<file path="config.mk">
export PLATFORM = asap7
export DESIGN_NAME = system_datapath
export DESIGN_NICKNAME = d
export VERILOG_FILES = /design/src/rtl/system_pkg.sv /design/src/rtl/mem_bus_ctrl.sv /design/src/rtl/system_datapath.sv
export SDC_FILE = /design/constraint.sdc
export NUM_CORES = 1
export LEC_CHECK = 0
export ABC_CLOCK_PERIOD_IN_PS = 1050
export BUFFER_PORTS_ARGS = -buffer_cell BUFx2_ASAP7_75t_R
export CAP_MARGIN = 20
export CELL_PAD_IN_SITES_DETAIL_PLACEMENT = 0
export CELL_PAD_IN_SITES_GLOBAL_PLACEMENT = 2
export CORE_MARGIN = 1
export CORE_UTILIZATION = 42
export CORNER = BC
export DETAILED_ROUTE_END_ITERATION = 12
export PLACE_DENSITY = 0.95
export SETUP_SLACK_MARGIN = 30.0
export SYNTH_ARGS = -nofsm -noshare
export SYNTH_HDL_FRONTEND = slang
export SYNTH_SLANG_ARGS = --single-unit
</file>
<file path="constraint.sdc">
# times in ps, capacitances in fF
create_clock -name clk -period 1050 [get_ports clk]
set_input_delay 105 -clock clk [delete_from_list [all_inputs] [get_ports clk]]
set_output_delay 105 -clock clk [all_outputs]
set_load 1 [all_outputs]
</file>
<file path="src/rtl/system_pkg.sv">
// rtl/system_pkg.sv - shared ALU opcodes, bus FSM states and flag bit indices
// Purpose: constants shared by system_datapath and mem_bus_ctrl.
// Ports: none (package).
package system_pkg;

  localparam logic [2:0] ALU_ADD = 3'd0;
  localparam logic [2:0] ALU_SUB = 3'd1;
  localparam logic [2:0] ALU_AND = 3'd2;
  localparam logic [2:0] ALU_OR  = 3'd3;
  localparam logic [2:0] ALU_XOR = 3'd4;
  localparam logic [2:0] ALU_NOT = 3'd5;
  localparam logic [2:0] ALU_SHL = 3'd6;
  localparam logic [2:0] ALU_SHR = 3'd7;

  typedef enum logic [1:0] {
    ST_IDLE    = 2'd0,
    ST_RD_WAIT = 2'd1,
    ST_WR_WAIT = 2'd2
  } bus_state_e;

  // flags port layout is {C,N,P,Z}
  localparam int FLAG_Z = 0;
  localparam int FLAG_P = 1;
  localparam int FLAG_N = 2;
  localparam int FLAG_C = 3;

endpackage

</file>
<file path="src/rtl/mem_bus_ctrl.sv">
// rtl/mem_bus_ctrl.sv - memory bus handshake FSM with wait timeout
// Purpose: sequences one read or write transfer, bounded by TIMEOUT wait cycles.
// Ports:
//   i_clk, i_rst_n          clock, async active-low reset
//   i_rd_start, i_wr_start  transfer requests (sampled only in IDLE)
//   i_mem_ack               transfer complete from memory
//   o_busy, o_mem_req       high in either WAIT state
//   o_mem_we                high only in WR_WAIT
//   o_done                  one-cycle pulse after ack or timeout
//   o_bus_err               sticky timeout flag, cleared on next start
//   o_rd_load               MDR load strobe for read data (same edge as ack)
module mem_bus_ctrl
  import system_pkg::*;
#(
  parameter int TIMEOUT = 15
) (
  input  logic i_clk,
  input  logic i_rst_n,
  input  logic i_rd_start,
  input  logic i_wr_start,
  input  logic i_mem_ack,
  output logic o_busy,
  output logic o_mem_req,
  output logic o_mem_we,
  output logic o_done,
  output logic o_bus_err,
  output logic o_rd_load
);

  localparam int CW = $clog2(TIMEOUT + 1);

  bus_state_e     r_state;
  bus_state_e     w_next;
  logic [CW-1:0]  r_cnt;
  logic           r_done;
  logic           r_bus_err;
  logic           w_wait;
  logic           w_ack;
  logic           w_timeout;
  logic           w_start;

  assign w_wait    = (r_state != ST_IDLE);
  assign w_ack     = w_wait && i_mem_ack;
  // ack has priority: timeout only fires when ack is absent on the final wait cycle
  assign w_timeout = w_wait && !i_mem_ack && (r_cnt == CW'(TIMEOUT - 1));
  assign w_start   = !w_wait && (i_rd_start || i_wr_start);

  always_ff @(posedge i_clk or negedge i_rst_n) begin
    if (!i_rst_n) begin
      r_state <= ST_IDLE;
    end else begin
      r_state <= w_next;
    end
  end

  always_comb begin
    w_next = r_state;
    case (r_state)
      ST_IDLE: begin
        if (i_rd_start) begin
          w_next = ST_RD_WAIT;
        end else if (i_wr_start) begin
          w_next = ST_WR_WAIT;
        end
      end
      ST_RD_WAIT, ST_WR_WAIT: begin
        if (w_ack || w_timeout) begin
          w_next = ST_IDLE;
        end
      end
      default: w_next = ST_IDLE;
    endcase
  end

  always_ff @(posedge i_clk or negedge i_rst_n) begin
    if (!i_rst_n) begin
      r_cnt     <= '0;
      r_done    <= 1'b0;
      r_bus_err <= 1'b0;
    end else begin
      r_done <= w_ack || w_timeout;
      if (w_start) begin
        r_cnt     <= '0;
        r_bus_err <= 1'b0;
      end else begin
        if (w_wait && !w_timeout) begin
          r_cnt <= r_cnt + 1'b1;
        end
        if (w_timeout) begin
          r_bus_err <= 1'b1;
        end
      end
    end
  end

  assign o_busy    = w_wait;
  assign o_mem_req = w_wait;
  assign o_mem_we  = (r_state == ST_WR_WAIT);
  assign o_done    = r_done;
  assign o_bus_err = r_bus_err;
  assign o_rd_load = w_ack && (r_state == ST_RD_WAIT);

endmodule

</file>
<file path="src/rtl/system_datapath.sv">
// rtl/system_datapath.sv - accumulator datapath with ALU, register bank, IR/MAR/MDR and memory bus
// Purpose: busA = r0, busB = bank[busb_addr], busC = MDR; ALU feeds MDR or memory read data does.
// Ports:
//   clk, rst                       clock, async active-low reset
//   mem_req/mem_we/mem_addr/mem_wdata/mem_rdata/mem_ack   memory bus
//   rd_start, wr_start, busy, done, bus_err               transfer control/status
//   enaf, selop, shamt, flags      ALU control and {C,N,P,Z}
//   bank_wr_en, busb_addr, busc_addr   register bank access
//   ir_en, mar_en, mdr_en, sclr, mdr_alu_n   register loads
//   out_ir                         IR opcode field
module system_datapath
  import system_pkg::*;
#(
  parameter int DATA_WIDTH     = 8,
  parameter int REG_ADDR_WIDTH = 3,
  parameter int MEM_ADDR_WIDTH = 8,
  parameter int OPCODE_WIDTH   = 5,
  parameter int TIMEOUT        = 15
) (
  input  logic                      clk,
  input  logic                      rst,
  output logic                      mem_req,
  output logic                      mem_we,
  output logic [MEM_ADDR_WIDTH-1:0] mem_addr,
  output logic [DATA_WIDTH-1:0]     mem_wdata,
  input  logic [DATA_WIDTH-1:0]     mem_rdata,
  input  logic                      mem_ack,
  input  logic                      rd_start,
  input  logic                      wr_start,
  output logic                      busy,
  output logic                      done,
  output logic                      bus_err,
  input  logic                      enaf,
  input  logic [2:0]                selop,
  input  logic [1:0]                shamt,
  output logic [3:0]                flags,
  input  logic                      bank_wr_en,
  input  logic [REG_ADDR_WIDTH-1:0] busb_addr,
  input  logic [REG_ADDR_WIDTH-1:0] busc_addr,
  input  logic                      ir_en,
  input  logic                      mar_en,
  input  logic                      mdr_en,
  input  logic                      sclr,
  input  logic                      mdr_alu_n,
  output logic [OPCODE_WIDTH-1:0]   out_ir
);

  localparam int DW   = DATA_WIDTH;
  localparam int NREG = 2 ** REG_ADDR_WIDTH;

  logic [DW-1:0]             r_bank [NREG];
  logic [DW-1:0]             r_ir;
  logic [MEM_ADDR_WIDTH-1:0] r_mar;
  logic [DW-1:0]             r_mdr;
  logic [3:0]                r_flags;

  logic [DW-1:0] w_busa;
  logic [DW-1:0] w_busb;
  logic [DW-1:0] w_busc;
  logic [DW:0]   w_sum;
  logic [DW:0]   w_dif;
  logic [DW:0]   w_shl;
  logic [DW:0]   w_shr;
  logic [DW-1:0] w_res;
  logic          w_c;
  logic          w_busy;
  logic          w_rd_load;

  assign w_busa = r_bank[0];
  assign w_busb = r_bank[busb_addr];
  assign w_busc = r_mdr;

  // Register bank holds no reset so it survives a bus reset.
  always_ff @(posedge clk) begin
    if (bank_wr_en) begin
      r_bank[busc_addr] <= w_busc;
    end
  end

  // Extra bit carries carry/borrow; shifts widen so the last bit out lands in it.
  assign w_sum = {1'b0, w_busa} + {1'b0, w_busb};
  assign w_dif = {1'b0, w_busa} - {1'b0, w_busb};
  assign w_shl = {1'b0, w_busa} << shamt;
  assign w_shr = {w_busa, 1'b0} >> shamt;

  always_comb begin
    w_res = '0;
    w_c   = 1'b0;
    case (selop)
      ALU_ADD: begin w_res = w_sum[DW-1:0]; w_c = w_sum[DW]; end
      ALU_SUB: begin w_res = w_dif[DW-1:0]; w_c = w_dif[DW]; end
      ALU_AND: w_res = w_busa & w_busb;
      ALU_OR:  w_res = w_busa | w_busb;
      ALU_XOR: w_res = w_busa ^ w_busb;
      ALU_NOT: w_res = ~w_busa;
      ALU_SHL: begin w_res = w_shl[DW-1:0]; w_c = w_shl[DW]; end
      ALU_SHR: begin w_res = w_shr[DW:1];   w_c = w_shr[0];  end
      default: w_res = '0;
    endcase
  end

  always_ff @(posedge clk or negedge rst) begin
    if (!rst) begin
      r_flags <= '0;
      r_ir    <= '0;
      r_mar   <= '0;
      r_mdr   <= '0;
    end else begin
      if (enaf) begin
        r_flags[FLAG_C] <= w_c;
        r_flags[FLAG_N] <= w_res[DW-1];
        r_flags[FLAG_P] <= ~^w_res;
        r_flags[FLAG_Z] <= (w_res == '0);
      end
      if (sclr) begin
        r_ir <= '0;
      end else if (ir_en) begin
        r_ir <= w_busc;
      end
      if (mar_en) begin
        r_mar <= MEM_ADDR_WIDTH'(w_busc);
      end
      // read completion owns MDR; CPU loads are locked out during a transfer
      if (w_rd_load) begin
        r_mdr <= mem_rdata;
      end else if (mdr_en && !w_busy) begin
        r_mdr <= mdr_alu_n ? mem_rdata : w_res;
      end
    end
  end

  mem_bus_ctrl #(
    .TIMEOUT (TIMEOUT)
  ) u_bus (
    .i_clk      (clk),
    .i_rst_n    (rst),
    .i_rd_start (rd_start),
    .i_wr_start (wr_start),
    .i_mem_ack  (mem_ack),
    .o_busy     (w_busy),
    .o_mem_req  (mem_req),
    .o_mem_we   (mem_we),
    .o_done     (done),
    .o_bus_err  (bus_err),
    .o_rd_load  (w_rd_load)
  );

  assign busy      = w_busy;
  assign mem_addr  = r_mar;
  assign mem_wdata = r_mdr;
  assign flags     = r_flags;
  assign out_ir    = r_ir[DW-1 -: OPCODE_WIDTH];

endmodule

</file>
# == After elaboration in Yosys (flattened, before gate mapping) ==
# Memories as Yosys holds them, arrays and structs flattened.
# Index checks and enable logic that the tools add are counted.
# word_totals
in_bits,31
register_bits,36
ramBits,64
memories,1
# op_classes
addsub,3
muxes,17
shift,2
n_reduce_logical,23
eq_ne,12
n_bitwise,4
# mem_list
name,depth,word_bits,read_ports,rd_clocked_by_memory_dff,write_ports,line_no,source
r_bank,8,8,2,0,1,system_datapath.sv:51,logic [DW-1:0] r_bank [NREG];
# op_table
cell,n
8-bit case mux with 8 select lines,1
8-bit two-way mux,5
"3-bit equality test, second input constant",4
2-bit nonzero test,5
8-bit by 8-bit adder with 9-bit output,1
8-bit by 2-bit << shifter with 9-bit output,1
9-bit by 2-bit >> shifter with 9-bit output,1
8-bit by 8-bit subtractor with 9-bit output,1
8-bit bitwise AND,1
8-bit logical NOT,1
4-bit two-way mux,2
8-bit inverter,1
8-bit bitwise OR,1
8-bit XNOR reduction,1
8-bit bitwise XOR,1
1-bit logical AND,7
"3-bit by 2-bit equality test with 1-bit output, second input constant",2
2-bit two-way mux,3
"4-bit by 1-bit adder with 4-bit output, second input constant",1
"4-bit equality test, second input constant",1
1-bit two-way mux,4
1-bit case mux with 4 select lines,1
2-bit case mux with 2 select lines,1
"3-bit by 1-bit equality test with 1-bit output, second input constant",1
other kinds (10),13

# == Depth between registers and ports, before layout ==
# Gate-level depths: netlist of run 1.
# logic_depth
depth_word,7
mapped_depth,19

# == Hierarchy ==
# Synthesis of run 1 repeated with hierarchy kept, for this count alone.
# hier_totals
cells_unflattened,802
area_unflattened_um2,99.275
# by_module_without_submodules
module,n_inst,area_each_um2,cells_each
system_datapath,1,92.146,751
mem_bus_ctrl,1,7.130,51

# == Worst setup path before layout of run 1 ==
# No wires, ideal clock.
# synth_timing
path_type,input port to flip-flop
start,input port busb_addr[0]
end,register r_flags[1] (netlist: flags[1])
path_stages,19
setup_time_ps,5.9
t_arrival_ps,466.6
setup_slack_ps,577.5
cell_sequence,BUFx6f -> BUFx6f -> NAND2x1 -> OA211x2 -> OR3x1 -> NAND2x2 -> INVx1 -> FAx1 -> AO21x1 -> AO22x1 -> AO221x1 -> AO31x2 -> AO21x1 -> AND3x1 -> OR3x1 -> OA211x2 -> NOR2x1 -> OAI21x1 -> OA211x2
# synth_between
elab_chain_cells,4
# synth_lines
element,line_no,source
"start, declared",system_datapath.sv:38,"input logic [REG_ADDR_WIDTH-1:0] busb_addr,"
memory read 8 x 8 bit *,n/a,
"8-bit by 8-bit subtractor with 9-bit output, or another cell as far along",system_datapath.sv:82,"assign w_dif = {1'b0, w_busa} - {1'b0, w_busb};"
8-bit case mux with 8 select lines *,system_datapath.sv:89,case (selop)
8-bit XNOR reduction *,system_datapath.sv:112,r_flags[FLAG_P] <= ~^w_res;
"end signal, assigned by index",system_datapath.sv:111,r_flags[FLAG_N] <= w_res[DW-1];
"end signal, assigned by index",system_datapath.sv:112,
"end signal, assigned by index",system_datapath.sv:113,r_flags[FLAG_Z] <= (w_res == '0);
"end, declared",system_datapath.sv:55,logic [3:0] r_flags;
# Mark *: on every way between the ends. The rest lies on a longest branch, timed or not.
# A chain may end at the register's enable or synchronous reset.

# == Worst setup path after layout of run 1 ==
# Same ends and word-level chain as after synthesis.

==> results of run 1 <==
synthesized netlist by cell type, types with 5 or more instances:
master / number
BUFx2: 53
OR3x1: 35
AND4x1: 7
OR4x1: 6
OA211x2: 47
OAI21x1: 17
OR2x2: 7
MAJx2: 12
DFFASRHQNx1: 33
BUFx3: 5
NOR2x1: 26
AND3x1: 32
INVx1: 89
XNOR2x2: 5
AOI21x1: 10
AND2x2: 28
AO211x2: 5
AOI211x1: 10
AO221x1: 16
OA21x2: 108
AO21x1: 60
DFFHQNx1: 64
NAND2x1: 124
sequential cells by signal, indices dropped and copies added, names as in the netlist:
name             cells
u_bus.r_cnt          4
r_ir                 5
u_bus.r_state        2
flags                4
mem_wdata            8
mem_addr             8
r_bank              64
u_bus.o_bus_err      1
u_bus.o_done         1
logic make-up (layout without fill, tap and decap cells):
| group | after synthesis | after routing |
|---|---|---|
| other | 1 | 33 |
| adder cells (fa/ha/maj) | 14 | 14 |
| AO/OA/AOI/OAI | 298 | 298 |
| flip-flops | 97 | 97 |
| buffers and inverters | 154 | 167 |
| XOR/XNOR | 8 | 8 |
| AND/OR/NAND/NOR | 276 | 276 |
stage by stage:
step / area, um^2 / total power, mW / instances / setup WS [ps] / hold slack [ps]
final: 110 / 0.765 / 1007 / 558 / 44.5
after detailed placement: 107 / 0.680 / 991 / 506 / 44.8
after CTS: 110 / 0.765 / 1007 / 562 / 45.3
after floorplan: 104 / 0.627 / 880 / 577 / 42.2
after global routing: 110 / 0.790 / 1007 / 547 / 46.7
after global placement: 107 / 0.678 / 991 / 516 / 44.5
final timing paths:
check	from	endpoint	slack [ps]	cells after the start
setup reg to reg	r_bank[0][1]$_DFFE_PP_	flags[1]$_DFFE_PN0P_	603	17
max in group asynchronous	rst	mem_addr[1]$_DFFE_PN0P_	957	1
hold / removal	u_bus.r_cnt[3]$_DFFE_PN0P_	u_bus.r_cnt[3]$_DFFE_PN0P_	44	1
min in group asynchronous	rst	u_bus.r_cnt[3]$_DFFE_PN0P_	61	1
hold reg to reg	u_bus.r_cnt[3]$_DFFE_PN0P_	u_bus.r_cnt[3]$_DFFE_PN0P_	44	1
setup / recovery	busb_addr[0]	flags[1]$_DFFE_PN0P_	558	17
power groups by stage:
stage,registers (mW),logic (mW),clock network [mW]
CTS,0.279,0.396,0.0897
detailed placement,0.284,0.395,0
global placement,0.285,0.393,0
global route,0.283,0.414,0.0931
floorplan,0.251,0.376,0
finish,0.279,0.397,0.0887
cell type report:
type / instances / area share
multi-input combinational: 596 / 0.570
sequential: 97 / 0.284
timing repair buffer: 61 / 0.0407
inverter: 90 / 0.0361
tap: 114 / 0.0303
clock inverter: 7 / 0.0170
tie: 33 / 0.0132
clock buffer: 9 / 0.00838
cell usage in the layout, fill, tap and decap left out, types with 3 or more instances in the layout:
cell type | synthesis | routed
BUFx2 | 53 | 60
MAJx2 | 12 | 12
XNOR2x2 | 5 | 5
INVx1 | 89 | 89
TIEHIx1 | 1 | 33
AO31x2 | 4 | 4
AO32x1 | 3 | 3
AO221x1 | 16 | 16
OA21x2 | 108 | 108
XOR2x2 | 3 | 3
NAND2x1 | 124 | 124
NOR2x1 | 26 | 26
AOI211x1 | 10 | 10
OR4x1 | 6 | 6
AO211x2 | 5 | 5
AOI22x1 | 3 | 3
OAI21x1 | 17 | 17
NOR3x1 | 4 | 4
BUFx4 | 0 | 9
OA211x2 | 47 | 47
OAI22x1 | 3 | 3
AND4x1 | 7 | 7
AOI21x1 | 10 | 10
OR2x2 | 7 | 7
AND3x1 | 32 | 32
OR3x1 | 35 | 35
AO21x1 | 60 | 60
DFFASRHQNx1 | 33 | 33
AND2x2 | 28 | 28
DFFHQNx1 | 64 | 64
routing by layer:
layer	track usage	wire, um
M2	0.218	939
M3	0.189	1180
M4	0.0168	181
M5	0.0175	54
M6	0	0
M7	0	0
==> flow_metrics.tcl, run 1 <==
set metrics [dict create \
    worstMarginPinSlew_ps 123 \
    slowest_delay_ps 55 \
    gp_congestion 0.597 \
    vias 7848 \
    cts-buffers-inserted 9 \
    synth_xor_area_frac 0.0125 \
    rows 57 \
    start_util 0.428 \
    async_flop_share 0.340 \
    startpoint_type "primary input" \
    synth-warning-count 1 \
    dp_hpwl_mm 1.77 \
    path_buf_inv 2 \
    slew_headroom 0.617 \
    grt_use_total 0.0910 \
    ant_nets 0 \
    yosys-top-cells-area "DFFHQNx1, DFFASRHQNx1, OA21x2" \
    synth_flop_cell "DFFHQNx1" \
    synth_compound_area_frac 0.333 \
    pwr_density_cell_nw_per_um2 6980 \
    p_sw_frac 0.415 \
    cell_internal_pwr_uw 448 \
    synthAdderAreaFrac 0.0193 \
    crit_arrival_ps 542 \
    nets 921 \
    grt_start_max_net_pins 54 \
    netlist_area_um2 103 \
    vdd_ir_drop_max_mv 1.75 \
    overflow 0 \
    clk_latency_ps 54 \
    postCtsSetupBuffers 0 \
    tritoncts "built" \
    status "complete, no violations" \
    vias_per_cell 7.79 \
    drt_first_pass_iters 4 \
    maxSlewViolCount 0 \
    crit_path_top_delay_cell "FAx1" \
    num_io_pins 61 \
    die_h_um 17.7 \
    synth_top_area_share 0.181 \
    hold_class "flip-flop to flip-flop" \
    core_um2 240 \
    worst_clock_skew_ps 5.72 \
    yosys.area.top_type "DFFHQNx1" \
    cp_cell_sequence "BUFx2 -> BUFx3 -> NAND2x1 -> OA21x2 -> AOI22x1 -> AO21x1 -> FAx1 -> AO22x1 -> AO221x1 -> AO31x2 -> AO21x1 -> AND3x1 -> OR3x1 -> OA211x2 -> NOR2x1 -> OAI21x1 -> OA211x2" \
    cts.reportedPaths.clkPinSlew_ps 28 \
    grt_pass1_vias 6924 \
    routed_wl_mm 2.36 \
    ctsHoldBuffers 0 \
    cts_sinks 97 \
    clock_power_share 0.116 \
    fillCellCount 1314 \
    grt_pass1_wl_mm 3.59 \
    drive_above_1_share 0.346 \
    fmax_ghz 2.03 \
    ys_ff_latch 97 \
    synth.avg_cell_area_um2 0.121 \
    rsz0062_at_grt "no" \
    die-area_um2 312 \
    utilization 0.456 \
    period_needed_ps 492 \
    critPathMaxFanout 53 \
    drc 0 \
    yosysSeqAreaShare 0.303 \
    fp.dieW_um 17.7 \
    end_kind "flip-flop" \
    cap_violations 0 \
    cts_max_level 3 \
    hold_viol_final 0 \
    routedWlPerCell_um 2.34 \
    synth_simple_gate_area_frac 0.243 \
    register_area_um2 31.2 \
    critPathRequiredTime_ps 1100 \
    first_iter_violations 158 \
    syn_inst 848 \
    cts_resized 0 \
    criticalPathCategory "primary input to flip-flop" \
    setup_viol 0 \
    synth_comb_area_leader "compound AO/OA/AOI/OAI gates" \
    finalCritPeriodShare 0.468 \
    p_comb_frac 0.519 \
    sequentialPowerShare 0.365 \
    ctsRootBufferMaster "BUFx4" \
    p_sw_uw 317 \
    area_delta_synth_final_pct 6.52 \
    p_leak_nw 61.8 \
    fin_setup_tns_ps 0 \
    numPortBuffers 60 \
    synth_cell_types 47 \
    clk_path_buf_depth 2 \
    multi_input_area_um2 62.4 \
    path_delay_family "compound AO/OA/AOI/OAI gates" \
    diodes 0 \
]
Power figures use the tool's default switching activity.
==> inputs of run 2 (changes only) <==
- ABC_CLOCK_PERIOD_IN_PS: 1050 -> 410
- CORE_UTILIZATION: 42 -> 36
- PLACE_DENSITY: 0.95 -> 0.89
- clock period: 1050 -> 410 ps (I/O delays scaled with it)
==> flow_metrics.tcl, run 2 (synthesis results as in run 1) <==
set metrics [dict create \
    die-area_um2 357 \
    fin_setup_tns_ps 0 \
    vias_per_cell 7.43 \
    maxSlewViolCount 0 \
    drive_above_1_share 0.379 \
    ant_nets 0 \
    critPathMaxFanout 4 \
    sequentialPowerShare 0.346 \
    cts-buffers-inserted 9 \
    routedWlPerCell_um 2.34 \
    placed_cells 1033 \
    clk_path_buf_depth 2 \
    grt_pass1_vias 6981 \
    start_util 0.365 \
    p_leak_nw 64.6 \
    startpoint_type "flip-flop" \
    drc 0 \
    rr_worst_depth 17 \
    period_needed_ps 379 \
    tritoncts "built" \
    layout_commonest_cell "NAND2x1" \
    gp_congestion 0.590 \
    largest_register_ffs 64 \
    cell_internal_pwr_mw 1.18 \
    ctsRootBufferMaster "BUFx4" \
    routed_wl_mm 2.47 \
    ctsHoldBuffers 0 \
    rows 62 \
    grt_pass1_wl_mm 3.75 \
    dp_hpwl_mm 1.88 \
    p_comb_frac 0.542 \
    cts_max_level 3 \
    first_iter_violations 242 \
    die_h_um 18.9 \
    hold_viol_final 0 \
    end_kind "flip-flop" \
    register_area_um2 31.2 \
    num_io_pins 61 \
    cts.reportedPaths.clkPinSlew_ps 27 \
    worst_clock_skew_ps 6.21 \
    criticalPathCategory "flip-flop to flip-flop" \
    pwr_density_cell_nw_per_um2 17800 \
    worstMarginPinSlew_ps 120 \
    slew_headroom 0.626 \
    p_sw_uw 824 \
    finalCritPeriodShare 0.924 \
    fp.dieW_um 18.9 \
    core_um2 282 \
    clock_power_share 0.112 \
    layout.cells.non_filler 1053 \
    fmax_ghz 2.64 \
    crit_arrival_ps 426 \
    r2r-start "r_bank[7][1]$_DFFE_PP_" \
    grt_use_total 0.0825 \
    diodes 0 \
    vias 7820 \
    fillCellCount 1443 \
    r2r_slack_ps 31 \
    cts_sinks 97 \
    critPathRequiredTime_ps 457 \
    regMostFlops "r_bank" \
    rsz0062_at_grt "yes" \
    cap_violations 0 \
    numPortBuffers 60 \
    final_cell_mix "NAND2x1, OA21x2, INVx1" \
    multi_input_area_um2 62.5 \
    finalHoldWorstSlack_ps 1.21 \
    r2r_end "flags[1]$_DFFE_PN0P_" \
    vdd_ir_drop_max_mv 4.52 \
    hold_class "primary input to asynchronous set/reset pin" \
    area_delta_synth_final_pct 9.40 \
    p_sw_frac 0.410 \
    grt_start_max_net_pins 34 \
    setup_viol 0 \
    status "complete, no violations" \
    clk_latency_ps 53 \
    nets 957 \
    overflow 0 \
    drt_first_pass_iters 4 \
]
run 2: worst max path at each step:
stage                      startpoint                   end  cells after the start
6_report       r_bank[7][1]$_DFFE_PP_  flags[1]$_DFFE_PN0P_                     17
5_1_grt        r_bank[7][1]$_DFFE_PP_  flags[1]$_DFFE_PN0P_                     17
4_1_cts        r_bank[0][0]$_DFFE_PP_  flags[1]$_DFFE_PN0P_                     17
3_5_place_dp             busb_addr[0]  flags[1]$_DFFE_PN0P_                     19
3_3_place_gp             busb_addr[0]  flags[1]$_DFFE_PN0P_                     19
2_1_floorplan            busb_addr[0]  flags[1]$_DFFE_PN0P_                     19
run 2: per-layer routing:
layer,GRT usage,up-vias,share of wire,wire length [um]
M7,0,-,0,0
M6,0,0,0,0
M5,0.0198,0,0.029,71
M4,0.0152,70,0.071,174
M3,0.173,391,0.50,1240
M2,0.192,4301,0.40,986
M1,-,3058,-,-
run 2: area by class of cell:
| cell class | count | share of cell area |
|---|---|---|
| well taps | 124 | 0.0321 |
| repair buffers | 97 | 0.0681 |
| tie cells | 33 | 0.0128 |
| inverters | 90 | 0.0355 |
| flip-flops and latches | 97 | 0.277 |
| clock inverters | 7 | 0.0109 |
| clock buffers | 9 | 0.00816 |
| multi-input cells | 596 | 0.555 |
run 2: critical path: stages (launching register included):
cell	delay, ps
DFFHQNx1	46
NAND2x1	8
OA211x2	30
OR3x2	28
NAND2x2	10
INVx2	7
FAx1	28
AO21x1	18
AO22x1	18
AO221x1	23
AO31x2	19
AO21x2	24
AO21x1	20
AO21x1	15
OA211x2	30
NOR2x1	11
OAI21x1	8
OA211x2	25
run 2: what timing repair did:
item,4_1_cts,5_1_grt
setup buffers,0,4
gates resized for setup,0,1
endpoints found under the setup margin,0,1
run 2: power groups by stage:
stage	sequential (mW)	combinational (mW)	clock, mW
2_1_floorplan	0.643	0.966	0
3_3_place_gp	0.710	1.08	0
3_5_place_dp	0.709	1.08	0
4_1_cts	0.696	1.08	0.226
5_1_grt	0.705	1.13	0.235
6_report	0.695	1.09	0.224
run 2: metrics by stage:
step | worst slack, ps | utilization | cell area (um^2) | power [mW]
6_report | 31.3 | 0.399 | 113 | 2.01
5_1_grt | 22.7 | 0.399 | 113 | 2.07
4_1_cts | 32.5 | 0.398 | 112 | 2.00
3_5_place_dp | -1.18 | 0.390 | 110 | 1.79
3_3_place_gp | 3.65 | 0.390 | 110 | 1.79
2_1_floorplan | 15.0 | - | 105 | 1.61
==> inputs of run 3 (changes only) <==
- GPL_ROUTABILITY_DRIVEN: default -> 0
- HOLD_SLACK_MARGIN: default -> 15.0
==> flow_metrics.tcl, run 3 (synthesis results as in run 1) <==
set metrics [dict create \
    status "complete, no violations" \
    routedWlPerCell_um 2.32 \
    maxSlewViolCount 0 \
    crit_arrival_ps 427 \
    drive_above_1_share 0.387 \
    crit_start "r_bank[7][1]$_DFFE_PP_" \
    p_leak_nw 65.1 \
    ant_nets 0 \
    r2r-start "r_bank[7][1]$_DFFE_PP_" \
    drt_first_pass_iters 6 \
    grt_pass1_vias 7008 \
    slew_headroom 0.625 \
    die-area_um2 357 \
    drc 0 \
    hold_class "primary input to flip-flop" \
    worst_clock_skew_ps 6.28 \
    layout_commonest_cell "NAND2x1" \
    endpoint "flags[1]$_DFFE_PN0P_" \
    slowest_delay_ps 46 \
    r2r_end "flags[1]$_DFFE_PN0P_" \
    hold_viol_final 0 \
    final_cell_mix "NAND2x1, OA21x2, INVx1" \
    pwr_density_cell_nw_per_um2 17700 \
    power.total_mw 2.01 \
    numPortBuffers 60 \
    period_needed_ps 379 \
    rsz0062_at_grt "yes" \
    crit_path_top_delay_cell "DFFHQNx1" \
    vias_per_cell 7.38 \
    die_h_um 18.9 \
    routed_wl_mm 2.47 \
    fp.dieW_um 18.9 \
    path_buf_inv 1 \
    num_io_pins 61 \
    cts.reportedPaths.clkPinSlew_ps 27 \
    path_delay_family "compound AO/OA/AOI/OAI gates" \
    criticalPathCategory "flip-flop to flip-flop" \
    finalCritPeriodShare 0.925 \
    cp.depth 17 \
    dp_slack_ps -1.18 \
    startpoint_type "flip-flop" \
    cap_violations 0 \
    r2r_slack_ps 31 \
    fmax_ghz 2.64 \
    first_iter_violations 247 \
    nets 969 \
    end_kind "flip-flop" \
    start_util 0.365 \
    largest_register_ffs 64 \
    overflow 0 \
    diodes 0 \
    regMostFlops "r_bank" \
    grt_use_total 0.0827 \
    worstMarginPinSlew_ps 120 \
    ctsRootBufferMaster "BUFx4" \
    grt_pass1_wl_mm 3.76 \
    cts-buffers-inserted 9 \
    cp_cell_sequence "NAND2x1 -> OA211x2 -> OR3x2 -> NAND2x2 -> INVx2 -> FAx1 -> AO21x1 -> AO22x1 -> AO221x1 -> AO31x2 -> AO21x2 -> AO21x1 -> AO21x1 -> OA211x2 -> NOR2x1 -> OAI21x1 -> OA211x2" \
    dp_hpwl_mm 1.88 \
    fillCellCount 1441 \
    fin_ws_ps 30.6 \
    rr_worst_depth 17 \
    rows 62 \
    grt_start_max_net_pins 34 \
    setup_viol 0 \
    critPathRequiredTime_ps 457 \
    clk_path_buf_depth 2 \
    cts_max_level 3 \
    tritoncts "built" \
    vdd_ir_drop_max_mv 4.53 \
    vias 7857 \
    critPathMaxFanout 4 \
    cts_sinks 97 \
    clk_latency_ps 54 \
    core_um2 282 \
    area_delta_synth_final_pct 10.2 \
]
==> run 3: where the power goes <==
part	total [mW]	internal, mW	switching, mW
combinational	1.09	0.556	0.537
clock	0.224	0.0722	0.152
sequential	0.695	0.559	0.136
total	2.01	1.19	0.824
==> run 3: area by class of cell <==
class | instances | area [um^2] | area share
inverter | 90 | 3.99 | 0.0352
tie | 33 | 1.44 | 0.0127
tap | 124 | 3.62 | 0.0319
multi-input combinational | 596 | 62.5 | 0.551
clock buffer | 9 | 0.919 | 0.00810
sequential | 97 | 31.2 | 0.275
clock inverter | 7 | 1.22 | 0.0108
timing repair buffer | 109 | 8.54 | 0.0753
==> run 3: how the worst min path moves through the flow <==
stage                     cells past startpoint                       start  slack (ps)                         end
after CTS                                     2                       ir_en          16         r_ir[3]$_DFFE_PN0P_
final                                         2                       ir_en          18         r_ir[5]$_DFFE_PN0P_
after global routing                          2                       ir_en          15         r_ir[4]$_DFFE_PN0P_
after floorplan                               0                         rst          24        flags[0]$_DFFE_PN0P_
after global placement                        1  u_bus.r_cnt[3]$_DFFE_PN0P_          44  u_bus.r_cnt[3]$_DFFE_PN0P_
after detailed placement                      1  u_bus.r_cnt[3]$_DFFE_PN0P_          44  u_bus.r_cnt[3]$_DFFE_PN0P_
==> run 3: timing repair <==
action	CTS	global route
endpoints found under the hold margin	47	0
setup buffers	0	4
setup endpoints to repair	0	1
gates resized for setup	0	1
hold buffers	12	0
==> run 3: metal layers <==
layer,track usage,wire length [um]
M2,0.192,991
M3,0.173,1240
M4,0.0149,171
M5,0.0200,74
M6,0,0
M7,0,0
==> run 3: per-stage QoR <==
stage	TNS (ps)	cell area, um^2	cells	utilization	hold slack [ps]
floorplan	0	105	880	-	24.1
global placement	0	110	1033	0.390	44.3
detailed placement	-1.18	110	1033	0.390	44.4
CTS	0	113	1061	0.401	15.5
global route	0	113	1065	0.402	15.2
finish	0	113	1065	0.402	18.1
